==> src/rtl/stream_arb_if.sv <==
// Handshake bundle between the stream slaves, the per-master arbiter and the crossbar commutator.
// The arbiter connects to the master modport; the modport named slave mirrors it.
interface stream_arb_if #(
  parameter int S_DATA_COUNT = 2,
  parameter int M_DATA_COUNT = 3,
  parameter int T_DEST_WIDTH = (M_DATA_COUNT > 1) ? $clog2(M_DATA_COUNT) : 1
);
  logic [S_DATA_COUNT-1:0][T_DEST_WIDTH-1:0] s_dest_i;
  logic [S_DATA_COUNT-1:0]                   s_valid_i;
  logic [S_DATA_COUNT-1:0]                   s_last_i;
  logic [M_DATA_COUNT-1:0]                   m_ready_i;
  logic [M_DATA_COUNT-1:0][S_DATA_COUNT-1:0] req_o;
  logic [S_DATA_COUNT-1:0]                   s_ready_o;

  modport master (
    input  s_dest_i,
    input  s_valid_i,
    input  s_last_i,
    input  m_ready_i,
    output req_o,
    output s_ready_o
  );

  modport slave (
    output s_dest_i,
    output s_valid_i,
    output s_last_i,
    output m_ready_i,
    input  req_o,
    input  s_ready_o
  );
endinterface

==> src/rtl/stream_arb.sv <==
// Per-master round-robin packet arbiter: holds a one-hot slave grant per master until the last beat.
// Optional feature macro STREAM_ARB_DROP_INVALID_EN: sink packets whose destination is out of range.
module stream_arb #(
  parameter int S_DATA_COUNT = 2,
  parameter int M_DATA_COUNT = 3,
  parameter int T_DEST_WIDTH = (M_DATA_COUNT > 1) ? $clog2(M_DATA_COUNT) : 1
) (
  input  logic         clk_i,
  input  logic         rst_i,
  stream_arb_if.master bus
);
  localparam int S  = S_DATA_COUNT;
  localparam int M  = M_DATA_COUNT;
  localparam int PW = (S > 1) ? $clog2(S) : 1;

  typedef enum logic {IDLE = 1'b0, BUSY = 1'b1} state_e;

  state_e              state_q [M];
  state_e              state_d [M];
  logic [M-1:0][S-1:0] grant_q;
  logic [M-1:0][S-1:0] grant_d;
  logic [M-1:0][PW-1:0] ptr_q;
  logic [M-1:0][PW-1:0] ptr_d;
  logic [S-1:0]        drop_q;
  logic [S-1:0]        drop_d;
  logic [S-1:0]        owned;
  logic [S-1:0]        taken;
  int                  rr_idx;
  logic [M-1:0][S-1:0] req;
  logic [S-1:0]        s_ready;

  function automatic logic [PW-1:0] ptr_after(input logic [S-1:0] onehot);
    int nxt;
    nxt = 0;
    for (int i = 0; i < S; i++) begin
      if (onehot[i]) begin
        nxt = (i + 1 == S) ? 0 : i + 1;
      end else begin
        nxt = nxt;
      end
    end
    return PW'(nxt);
  endfunction

  // State, grant, pointer and drop registers
  always_ff @(posedge clk_i or posedge rst_i) begin
    if (rst_i) begin
      for (int j = 0; j < M; j++) begin
        state_q[j] <= IDLE;
      end
      grant_q <= '0;
      ptr_q   <= '0;
      drop_q  <= '0;
    end else begin
      for (int j = 0; j < M; j++) begin
        state_q[j] <= state_d[j];
      end
      grant_q <= grant_d;
      ptr_q   <= ptr_d;
      drop_q  <= drop_d;
    end
  end

  // A slave already held by any master (or being sunk) is not a candidate anywhere
  always_comb begin
    owned = drop_q;
    for (int j = 0; j < M; j++) begin
      owned = owned | grant_q[j];
    end
  end

  // Per-master next state; 'taken' lets the lowest master index win a contested slave
  always_comb begin
    taken  = owned;
    rr_idx = 0;
    for (int j = 0; j < M; j++) begin
      state_d[j] = state_q[j];
      grant_d[j] = grant_q[j];
      ptr_d[j]   = ptr_q[j];
      case (state_q[j])
        IDLE: begin
          for (int k = 0; k < S; k++) begin
            rr_idx = int'(ptr_q[j]) + k;
            rr_idx = (rr_idx >= S) ? rr_idx - S : rr_idx;
            if (state_d[j] == IDLE && bus.s_valid_i[rr_idx] && !taken[rr_idx] &&
                bus.s_dest_i[rr_idx] == T_DEST_WIDTH'(j)) begin
              state_d[j]         = BUSY;
              grant_d[j]         = '0;
              grant_d[j][rr_idx] = 1'b1;
              taken[rr_idx]      = 1'b1;
            end else begin
              taken = taken;
            end
          end
        end
        BUSY: begin
          if (bus.m_ready_i[j] && |(grant_q[j] & bus.s_valid_i & bus.s_last_i)) begin
            state_d[j] = IDLE;
            grant_d[j] = '0;
            ptr_d[j]   = ptr_after(grant_q[j]);
          end else begin
            state_d[j] = BUSY;
          end
        end
        default: begin
          state_d[j] = IDLE;
          grant_d[j] = '0;
        end
      endcase
    end
  end

  // Drop state: out-of-range packets are sunk until their last beat
  always_comb begin
    drop_d = '0;
    for (int i = 0; i < S; i++) begin
`ifdef STREAM_ARB_DROP_INVALID_EN
      if (drop_q[i]) begin
        drop_d[i] = !(bus.s_valid_i[i] && bus.s_last_i[i]);
      end else begin
        drop_d[i] = !owned[i] && bus.s_valid_i[i] &&
                    (32'(bus.s_dest_i[i]) >= 32'(M_DATA_COUNT));
      end
`else
      drop_d[i] = 1'b0;
`endif
    end
  end

  // Outputs depend on registered grant plus m_ready; s_dest never reaches them directly
  always_comb begin
    req     = '0;
    s_ready = drop_q;
    for (int j = 0; j < M; j++) begin
      if (state_q[j] == BUSY) begin
        req[j]  = grant_q[j];
        s_ready = s_ready | (grant_q[j] & {S{bus.m_ready_i[j]}});
      end else begin
        req[j]  = '0;
      end
    end
  end

  assign bus.req_o     = req;
  assign bus.s_ready_o = s_ready;
endmodule

==> src/flat_wrapper.sv <==
// flat-port wrapper written by rule: the top's interface ports become plain ports
module stream_arb_flat 
#(
  parameter int S_DATA_COUNT = 2,
  parameter int M_DATA_COUNT = 3,
  parameter int T_DEST_WIDTH = (M_DATA_COUNT > 1) ? $clog2(M_DATA_COUNT) : 1
)
  (clk_i, rst_i, bus_s_dest_i, bus_s_valid_i, bus_s_last_i, bus_m_ready_i, bus_req_o, bus_s_ready_o);
  stream_arb_if #(.S_DATA_COUNT(S_DATA_COUNT), .M_DATA_COUNT(M_DATA_COUNT), .T_DEST_WIDTH(T_DEST_WIDTH)) bus_i ();
  input  logic clk_i;
  input  logic rst_i;
  input wire logic [$bits(bus_i.s_dest_i)-1:0] bus_s_dest_i;
  input wire logic [$bits(bus_i.s_valid_i)-1:0] bus_s_valid_i;
  input wire logic [$bits(bus_i.s_last_i)-1:0] bus_s_last_i;
  input wire logic [$bits(bus_i.m_ready_i)-1:0] bus_m_ready_i;
  output wire logic [$bits(bus_i.req_o)-1:0] bus_req_o;
  output wire logic [$bits(bus_i.s_ready_o)-1:0] bus_s_ready_o;
  assign bus_i.s_dest_i = bus_s_dest_i;
  assign bus_i.s_valid_i = bus_s_valid_i;
  assign bus_i.s_last_i = bus_s_last_i;
  assign bus_i.m_ready_i = bus_m_ready_i;
  assign bus_req_o = bus_i.req_o;
  assign bus_s_ready_o = bus_i.s_ready_o;
  stream_arb #(.S_DATA_COUNT(S_DATA_COUNT), .M_DATA_COUNT(M_DATA_COUNT), .T_DEST_WIDTH(T_DEST_WIDTH)) u_core (.clk_i(clk_i), .rst_i(rst_i), .bus(bus_i));
endmodule
==> config.mk <==
export PLATFORM = asap7
export DESIGN_NAME = stream_arb_flat
export DESIGN_NICKNAME = d
export VERILOG_FILES = /design/src/rtl/stream_arb_if.sv /design/src/rtl/stream_arb.sv /design/src/flat_wrapper.sv
export SDC_FILE = /design/constraint.sdc
export NUM_CORES = 1
export LEC_CHECK = 0
export ABC_AREA = 1
export BUFFER_PORTS_ARGS = -buffer_cell BUFx2_ASAP7_75t_R
export CAP_MARGIN = 25
export CORE_MARGIN = 2
export CORE_UTILIZATION = 63
export CORNER = BC
export DETAILED_ROUTE_END_ITERATION = 7
export GPL_TIMING_DRIVEN = 0
export MAX_ROUTING_LAYER = M5
export PLACE_DENSITY = 0.87
export SYNTH_ARGS = -nofsm -noshare
export SYNTH_HDL_FRONTEND = slang
export SYNTH_SLANG_ARGS = --single-unit
export TNS_END_PERCENT = 20
==> constraint.sdc <==
# times in ps, capacitances in fF
create_clock -name clk_i -period 720 [get_ports clk_i]
set_input_delay 72 -clock clk_i [delete_from_list [all_inputs] [get_ports clk_i]]
set_output_delay 72 -clock clk_i [all_outputs]
set_load 3 [all_outputs]
==> results of run 1 <==
[worst max-delay path by stage]
stage / from / endpoint / slack (ps) / cells past startpoint
final: u_core.grant_q[4] / u_core.grant_q[5] / 407 / 17
after CTS: u_core.grant_q[4] / u_core.grant_q[5] / 407 / 17
after global placement: bus_s_dest_i[0] / u_core.grant_q[5] / 392 / 19
after global routing: u_core.grant_q[4] / u_core.grant_q[5] / 394 / 17
after floorplan: bus_s_valid_i[1] / u_core.grant_q[5] / 413 / 18
after detailed placement: bus_s_dest_i[3] / u_core.grant_q[5] / 386 / 19
[logic make-up after synthesis]
logic type             Yosys count
and+or+nand+nor                 76
AOI/OAI and AO/OA               51
buffers and inverters           45
DFF                             12
other                            1
[Yosys cell counts, types with 2 or more instances]
cell type / n
AND2x2: 12
AND3x1: 8
AO21x1: 10
AO32x1: 6
AOI21x1: 11
AOI22x1: 2
BUFx12f: 2
BUFx2: 2
DFFASRHQNx1: 12
INVx1: 29
INVx2: 7
NAND2x1: 12
NAND2x2: 9
NAND3x1: 4
NOR2x1: 23
NOR2x2: 4
OA21x2: 4
OAI21x1: 15
[per-stage QoR]
step	worst slack (ps)	util, %
after detailed placement	386	78.4
after global placement	392	78.4
after global routing	394	79.2
after CTS	407	79.2
final	407	79.2
after floorplan	413	-
[where the power goes]
| group | switching (mW) | internal (mW) | total (mW) |
|---|---|---|---|
| Clock | 0.00754 | 0.00563 | 0.0132 |
| Sequential | 0 | 0.0148 | 0.0148 |
| Combinational | 0.00489 | 0.00343 | 0.00833 |
| Total | 0.0124 | 0.0238 | 0.0363 |
[sequential cells by signal, indices dropped and copies added (netlist names)]
register        cells
u_core.state_q      3
u_core.ptr_q        3
u_core.grant_q      6
[final cells by class]
class / instances / area (um2)
Multi-Input combinational cell: 127 / 13.8
Sequential cell: 12 / 4.55
Clock buffer: 3 / 0.219
Inverter: 38 / 1.90
Tap cell: 40 / 1.17
Buffer: 7 / 1.02
Tie cell: 12 / 0.525
Fill cell: 179 / 6.44
Timing Repair Buffer: 18 / 1.31
[per-layer routing]
metal / GRT usage, % / up-vias / wire [um]
M1: - / 646 / -
M2: 12.1 / 867 / 162
M3: 9.37 / 78 / 184
M4: 1.45 / 11 / 31
M5: 1.39 / 0 / 7
M6: - / 0 / 0
M7: - / - / 0
==> metrics.cfg, run 1 <==
[logic_synthesis]
synth_top_area_cell=DFFASRHQNx1
syn-instance-count=185
yosysWarnings=1
ys_seq_elements=12
synthTopCellsByArea=DFFASRHQNx1 (21%), NOR2x1 (9.5%), OAI21x1 (8.2%)
synth_xor_area_share_pct=0
synth_cell_types=31
synth_fa_ha_area_share_pct=0
synth_comb_area_leader=simple AND/OR/NAND/NOR gates
synth.avg_cell_area_um2=0.115
synth_top_area_share_pct=21.4
synth_area_um2=21.3
ys_seq_area_share_pct=21.4
dominantRegCellSynth=DFFASRHQNx1
synthSimpleGateAreaFrac_pct=37.9
synth_compound_area_share_pct=26.8
async_reset_ff_share_pct=100

[cells_and_area]
fin_cells=257
final_common_cell=INVx1
fin_nets=232
postLayoutCellArea_um2=24.5
drive_above_1_share_pct=31.8
area_growth_pct=14.9
diodes=0
final_cell_mix=INVx1 (29), BUFx2 (23), NOR2x1 (23)

[critical_path]
critPathRequiredTime_ps=738
rr_worst_depth=17
start_kind=flip-flop
max_stage_delay_ps=60
rr_startpoint=u_core.grant_q[4]
cp_num_buf_inv=3
reg2reg_slack_ps=407
critical_path.cell_chain=NAND3x2, INVx2, NAND2x1, AOI21x1, NAND2x2, OAI21x1, AOI21x1, NAND2x2, NAND2x2, NOR3x1, AOI21x1, NOR2x2, INVx3, AOI22x1, NOR2x2, INVx2, OAI21x1
end_kind=flip-flop
arrival_ps=331
r2r-end=u_core.grant_q[5]
crit_type=flip-flop to flip-flop
cp_max_fo=4
critPathSlowestCell=DFFASRHQNx1
critical-path-top-delay-family=simple AND/OR/NAND/NOR gates

[floorplanning]
core_um2=30.9
dieArea_um2=96.3
rows=20
fp.dieW_um=9.81
die_h_um=9.81
start_util_pct=68.9
io_pins=21

[placed_design]
dp.cells=254
port_buffers=18
placed_area_um2=24.2
gp_congestion=0.574
post-dp-hpwl_um=342

[cts]
insertion_delay_ps=30
holdBufCountCts=0
cts_buffers=3
postCtsSetupBuffers=0
clockRootBuffer=BUFx2
cts_tree=done
cts_buffer_depth=2
clkSlewWorstSetupHoldPaths_ps=15
cts_sinks=12
cts-resized-gates=0
htree_levels=1

[detailed_routing]
drt_iter0_drc=6
first_pass_iters=3
vias=1602
via_per_inst=6.23
wl_um=385
post_drt_wl_per_cell_um=1.50
drc=0
ant_nets=0

[status]
status=finished clean

[power_and_ir_drop]
ir_drop_v=0.00153
p_leak_nw=16.0
p_per_area_nw_per_um2=1480
power_uw=36.3

[timing]
rsz0062_at_grt=no
slew_headroom_pct=78.0
worstMarginPinSlew_ps=70.5
finalCriticalPeriod_ps=313
timing.fmax_mhz=3190
tns_ps=0
finalCritPeriodShare_pct=43.5
clock_skew_ps=1.76
whs_ps=55.8
setup_viol=0
finalHoldViolCount=0
slew_violations=0

[grt]
grt_pass1_wl_um=649
grt_max_degree=13
track_usage_pct=6.54
grt.overflow.total=0
grt_pass1_vias=1476

[flow_run]
maxCapViolations=0

[min_path]
hold_path.class=input port to async pin

(Power assumes the default switching activity.)
==> run 2, diff against run 1 <==
- CORE_UTILIZATION: 63 -> 53
- PLACE_DENSITY: 0.87 -> 0.78
- clock period: 720 -> 260 ps (I/O delays scaled with it)
==> run 2 against run 1 <==
Compared with the run above:
- the flow now finishes with violations (setup timing)
- non-clock buffer count increased by 18
- hold slack got worse by 46 ps
- sequential power grew to 2.8 times the previous value
- clock power grew to 2.8 times the previous value
- clock-buffer cell count unchanged
- clock skew shrank 0.14 ps
- routed wire length rose by 13%
- final cell count grew 8.6%
- maximum frequency is 4.7% higher
- critical path depth rose by 2
- worst setup slack got worse by 450 ps
- largest cell class unchanged
- highest routed layer unchanged
==> metrics.cfg, run 2 (synthesis gave the netlist of run 1 again) <==
[cells_and_area]
fin_nets=250  ; +7.8%
largest-register=u_core.grant_q
fin_cells=279  ; +8.6%
top_regs=u_core.grant_q x6, u_core.ptr_q x3, u_core.state_q x3
largest_reg_flops=6  ; unchanged
fin_util_pct=70.5  ; -8.6 points
drive_above_1_share_pct=37.4  ; +5.6 points
final_common_cell=INVx1
postLayoutCellArea_um2=26.2  ; +7.3%
n_fill_cell=216  ; +21%
final_cell_mix=INVx1 (29), BUFx2 (23), NOR2x1 (23)
area_growth_pct=23.3
diodes=0  ; unchanged

[floorplanning]
core_um2=37.2  ; +20%
start_util_pct=57.2  ; -12 points
rows=22  ; +10%
die_h_um=10.3  ; +5.4%
fp.dieW_um=10.3  ; +5.4%
io_pins=21  ; unchanged
dieArea_um2=107  ; +11%

[placed_design]
port_buffers=18  ; unchanged
post-place-ws_ps=-47.5  ; -433 ps
post-dp-hpwl_um=361  ; +5.7%
dp.cells=258  ; +1.6%
gp_congestion=0.583  ; +1.6%
placed_area_um2=24.4  ; +0.72%

[grt]
use_m3_pct=9.98  ; +0.61 points
use_m4_pct=1.04  ; -0.41 points
track_usage_pct=6.54  ; +0.0084 points
grtUsagem2_pct=11.3  ; -0.82 points
grt_max_degree=13  ; unchanged
top_usage_layer=M2
grt_pass1_vias=1551  ; +5.1%
grt.overflow.total=0  ; unchanged
grt_pass1_wl_um=722  ; +11%

[flow_run]
maxCapViolations=0  ; unchanged

[cts]
clockRootBuffer=BUFx2
insertion_delay_ps=29  ; about the same
cts_buffers=3  ; unchanged
cts_tree=done
htree_levels=1  ; unchanged
clkSlewWorstSetupHoldPaths_ps=15  ; about the same
cts_buffer_depth=2  ; unchanged
holdBufCountCts=0  ; unchanged
cts_sinks=12  ; unchanged

[detailed_routing]
first_pass_iters=4  ; +1
via_per_inst=5.98  ; -4.1%
post_drt_wl_per_cell_um=1.56  ; +3.8%
drc=0  ; unchanged
vias=1668  ; +4.1%
drt_iter0_drc=22  ; +16
ant_nets=0  ; unchanged
wl_um=434  ; +13%

[power_and_ir_drop]
ir_drop_v=0.00148  ; -3.7%
p_per_area_nw_per_um2=3830  ; +160%
p_leak_nw=18.4  ; +15%
power_uw=101  ; +180%

[timing]
clock_skew_ps=1.62  ; -0.135 ps
timing.fmax_mhz=3340  ; +4.7%
rsz0062_at_grt=yes
slew_violations=0  ; unchanged
finalHoldViolCount=0  ; unchanged
finalCriticalPeriod_ps=299  ; -13.9 ps
slew_headroom_pct=77.8  ; -0.19 points
finalCritPeriodShare_pct=115  ; +72 points
setup_viol=5  ; +5
worstMarginPinSlew_ps=71.1  ; +0.607 ps
setup_slack_ps=-39.2  ; -446 ps

[critical_path]
critPathRequiredTime_ps=276  ; -462 ps
arrival_ps=315  ; -16 ps
crit_type=flip-flop to flip-flop
cp_max_fo=6  ; +2
start_kind=flip-flop
end_kind=flip-flop

[status]
status=finished with violations
violations=setup timing

[min_path]
hold_path.class=input port to async pin

run 2: path summary, 6_finish.rpt:
kind / from / end / slack, ps / cells past startpoint
max in group asynchronous: rst_i / u_core.state_q[2] / 236 / 2
hold / removal: rst_i / u_core.state_q[0] / 10 / 2
hold reg to reg: u_core.grant_q[0] / u_core.grant_q[0] / 61 / 2
setup reg to reg: u_core.ptr_q[0] / u_core.grant_q[5] / -39 / 19
setup / recovery: u_core.ptr_q[0] / u_core.grant_q[5] / -39 / 19
min in group clk_i: bus_s_valid_i[0] / u_core.ptr_q[0] / 26 / 3
run 2: per-stage QoR:
step | hold slack [ps] | TNS, ps
after global placement | 42.6 | -125
final | 10.1 | -127
after global routing | 11.0 | -180
after CTS | 10.6 | -130
after floorplan | 27.1 | -69.5
after detailed placement | 43.0 | -141
run 2: worst max-delay path, stage by stage, from the launching register on:
cell and delay (ps):
DFFASRHQNx1 43, BUFx12 21, INVx8 8, NAND2x1 9, NOR2x1 10, NAND2x1 14, NAND2x2 11, BUFx3 16
NAND3x1 13, AOI21x1 11, OAI21x1 12, NAND3x1 13, OAI21x1 14, AOI21x1 12, NOR2x1 13, BUFx3 17
OAI21x1 10, NAND2x1 12, OAI21x1 11, OAI21x1 10
run 2: where the power goes:
group          leakage [nW]  switching [mW]  internal (mW)
sequential             1.25               0         0.0410
clock                 0.130          0.0208         0.0156
combinational          17.0          0.0136        0.00953
run 2: final cells by class:
cell class                      instances  area, um2  area share [%]
Clock buffer                            3      0.219           0.833
Tie cell                               12      0.525            2.00
Inverter                               38       1.90            7.22
Sequential cell                        12       4.55            17.3
Timing Repair Buffer                   36       2.89            11.0
Tap cell                               44       1.28            4.89
Multi-Input combinational cell        127       13.9            52.9
Buffer                                  7      0.991            3.78
run 2: repair_timing:
action / in CTS / in global routing
resized for setup: 2 / 0
setup buffers: 9 / 9
pin swaps: 11 / 14
setup endpoints to repair: 5 / 5
run 2: per-layer routing:
layer / part of all wire, % / vias up / routed length (um)
M1: - / 682 / -
M2: 41 / 901 / 177
M3: 49 / 76 / 214
M4: 6.5 / 9 / 28
M5: 2.8 / 0 / 12
M6: 0 / 0 / 0
M7: 0 / - / 0
==> run 3, diff against run 2 <==
- RECOVER_POWER: default -> 50
- clock period: 260 -> 270 ps (I/O delays scaled with it)
==> run 3 against run 2 <==
Compared with the run above:
- the flow still finishes with violations (setup timing)
- critical path type unchanged
- maximum frequency is 0.38% lower
- clock skew is 0.32 ps higher
- largest cell class unchanged
- largest power group unchanged
- hold slack better by 1.4 ps
==> metrics.cfg, run 3 (synthesis gave the netlist of run 1 again) <==
[cells_and_area]
diodes=0  ; unchanged
top_regs=u_core.grant_q x6, u_core.ptr_q x3, u_core.state_q x3
final_cell_mix=INVx1 (29), BUFx2 (24), NOR2x1 (23)
area_growth_pct=23.2  ; about the same
largest_reg_flops=6  ; unchanged
final_common_cell=INVx1
fin_cells=279  ; unchanged
fin_util_pct=70.5  ; about the same
drive_above_1_share_pct=37.4  ; unchanged
fin_nets=250  ; unchanged
largest-register=u_core.grant_q

[timing]
clock_skew_ps=1.95  ; +0.324 ps
finalCriticalPeriod_ps=300  ; +1.15 ps
rsz0062_at_grt=yes
setup_viol=4  ; -1
whs_ps=11.5  ; +1.36 ps
worstMarginPinSlew_ps=71.7  ; +0.581 ps
slew_headroom_pct=77.6  ; -0.18 points
finalHoldViolCount=0  ; unchanged
slew_violations=0  ; unchanged
timing.fmax_mhz=3330  ; -0.38%
finalCritPeriodShare_pct=111  ; -3.8 points
setup_slack_ps=-30.3  ; +8.85 ps

[floorplanning]
die_h_um=10.3  ; unchanged
rows=22  ; unchanged
start_util_pct=57.2  ; unchanged
dieArea_um2=107  ; unchanged
fp.dieW_um=10.3  ; unchanged
io_pins=21  ; unchanged
core_um2=37.2  ; unchanged

[grt]
grt_pass1_wl_um=722  ; unchanged
grt_max_degree=13  ; unchanged
grt_pass1_vias=1551  ; unchanged
track_usage_pct=6.54  ; unchanged
grt.overflow.total=0  ; unchanged

[critical_path]
max_stage_delay_ps=44  ; about the same
end_kind=flip-flop
arrival_ps=316  ; about the same
cp_max_fo=6  ; unchanged
critPathRequiredTime_ps=286  ; +10 ps
critical_path.cell_chain=BUFx12, INVx8, NAND2x1, NOR2x1, NAND2x1, NAND2x2, BUFx3, NAND3x1, AOI21x1, OAI21x1, NAND3x1, OAI21x1, AOI21x1, NOR2x1, BUFx3, OAI21x1, NAND2x1, OAI21x1, OAI21x1
start_kind=flip-flop
critPathSlowestCell=DFFASRHQNx1
crit_type=flip-flop to flip-flop
cpMostUsedCell=OAI21x1

[cts]
clkSlewWorstSetupHoldPaths_ps=16  ; about the same
clockRootBuffer=BUFx2
insertion_delay_ps=30  ; about the same
cts_tree=done
cts_buffers=3  ; unchanged
cts_sinks=12  ; unchanged
holdBufCountCts=0  ; unchanged
cts_buffer_depth=2  ; unchanged
htree_levels=1  ; unchanged

[placed_design]
post-dp-hpwl_um=361  ; unchanged
gp_congestion=0.583  ; unchanged
dp.cells=258  ; unchanged
port_buffers=18  ; unchanged
post-place-ws_ps=-37.5  ; +10.0 ps

[detailed_routing]
vias=1691  ; +1.4%
first_pass_iters=4  ; unchanged
drc=0  ; unchanged
ant_nets=0  ; unchanged
drt_iter0_drc=22  ; unchanged
post_drt_wl_per_cell_um=1.55  ; -0.23%
via_per_inst=6.06  ; +1.4%
wl_um=433  ; -0.23%

[power_and_ir_drop]
ir_drop_v=0.00141  ; -4.2%
p_leak_nw=18.4  ; -0.19%
p_per_area_nw_per_um2=3710  ; -3.1%

[status]
violations=setup timing
status=finished with violations

[flow_run]
maxCapViolations=0  ; unchanged

[min_path]
hold_path.class=input port to async pin

## run 3: changes by cell type in the layout (fill, tap and decap cells not counted)
cell   delta
BUFx2     +1
BUFx3     -1
## run 3: worst max-delay path, delay by kind of cell, from the launching register on
family | cells | cell delay, ps
AND/OR/NAND/NOR | 8 | 94
AO/OA/AOI/OAI | 7 | 80
flip-flops | 1 | 44
buffers and inverters | 4 | 61
## run 3: per-stage QoR
step | TNS [ps] | power [mW] | instance area, um2
after global routing | -129 | 0.100 | 26.2
after detailed placement | -101 | 0.0627 | 24.4
after CTS | -89.6 | 0.0972 | 25.5
after floorplan | -39.5 | 0.0564 | 21.8
final | -86.4 | 0.0973 | 26.2
after global placement | -84.9 | 0.0624 | 24.4
## run 3: timing repair
item	4_1_cts	5_1_grt
resized for setup	2	0
setup buffers	9	9
pin swaps	10	15
setup endpoints to repair	4	5
hold endpoints to repair	0	0
## run 3: area by class of cell
| cell class | instances | area [um2] |
|---|---|---|
| well taps | 44 | 1.28 |
| plain buffers | 7 | 0.991 |
| repair buffers | 36 | 2.87 |
| clock buffers | 3 | 0.219 |
| tie cells | 12 | 0.525 |
| multi-input cells | 127 | 13.9 |
| inverters | 38 | 1.90 |
| flip-flops and latches | 12 | 4.55 |
| fillers | 217 | 11.0 |
## run 3: final timing paths
kind | start | slack, ps | cells past startpoint | to
setup reg to reg | u_core.ptr_q[0] | -30 | 19 | u_core.grant_q[5]
setup / recovery | u_core.ptr_q[0] | -30 | 19 | u_core.grant_q[5]
hold / removal | rst_i | 11 | 2 | u_core.grant_q[3]
max in group asynchronous | rst_i | 246 | 2 | u_core.state_q[1]
hold reg to reg | u_core.grant_q[0] | 61 | 2 | u_core.grant_q[0]
min in group clk_i | bus_s_valid_i[0] | 27 | 3 | u_core.ptr_q[0]
## run 3: where the power goes
part	total [mW]	switching (mW)	internal, mW
sequential	0.0394	0	0.0394
clock	0.0356	0.0206	0.0150
combinational	0.0223	0.0131	0.00917
total	0.0973	0.0337	0.0636
## run 3: layer usage
metal | global-route usage [%] | routed length [um]
M3 | 9.98 | 216
M6 | - | 0
M7 | - | 0
M4 | 1.04 | 30
M2 | 11.3 | 173
M5 | 1.95 | 12
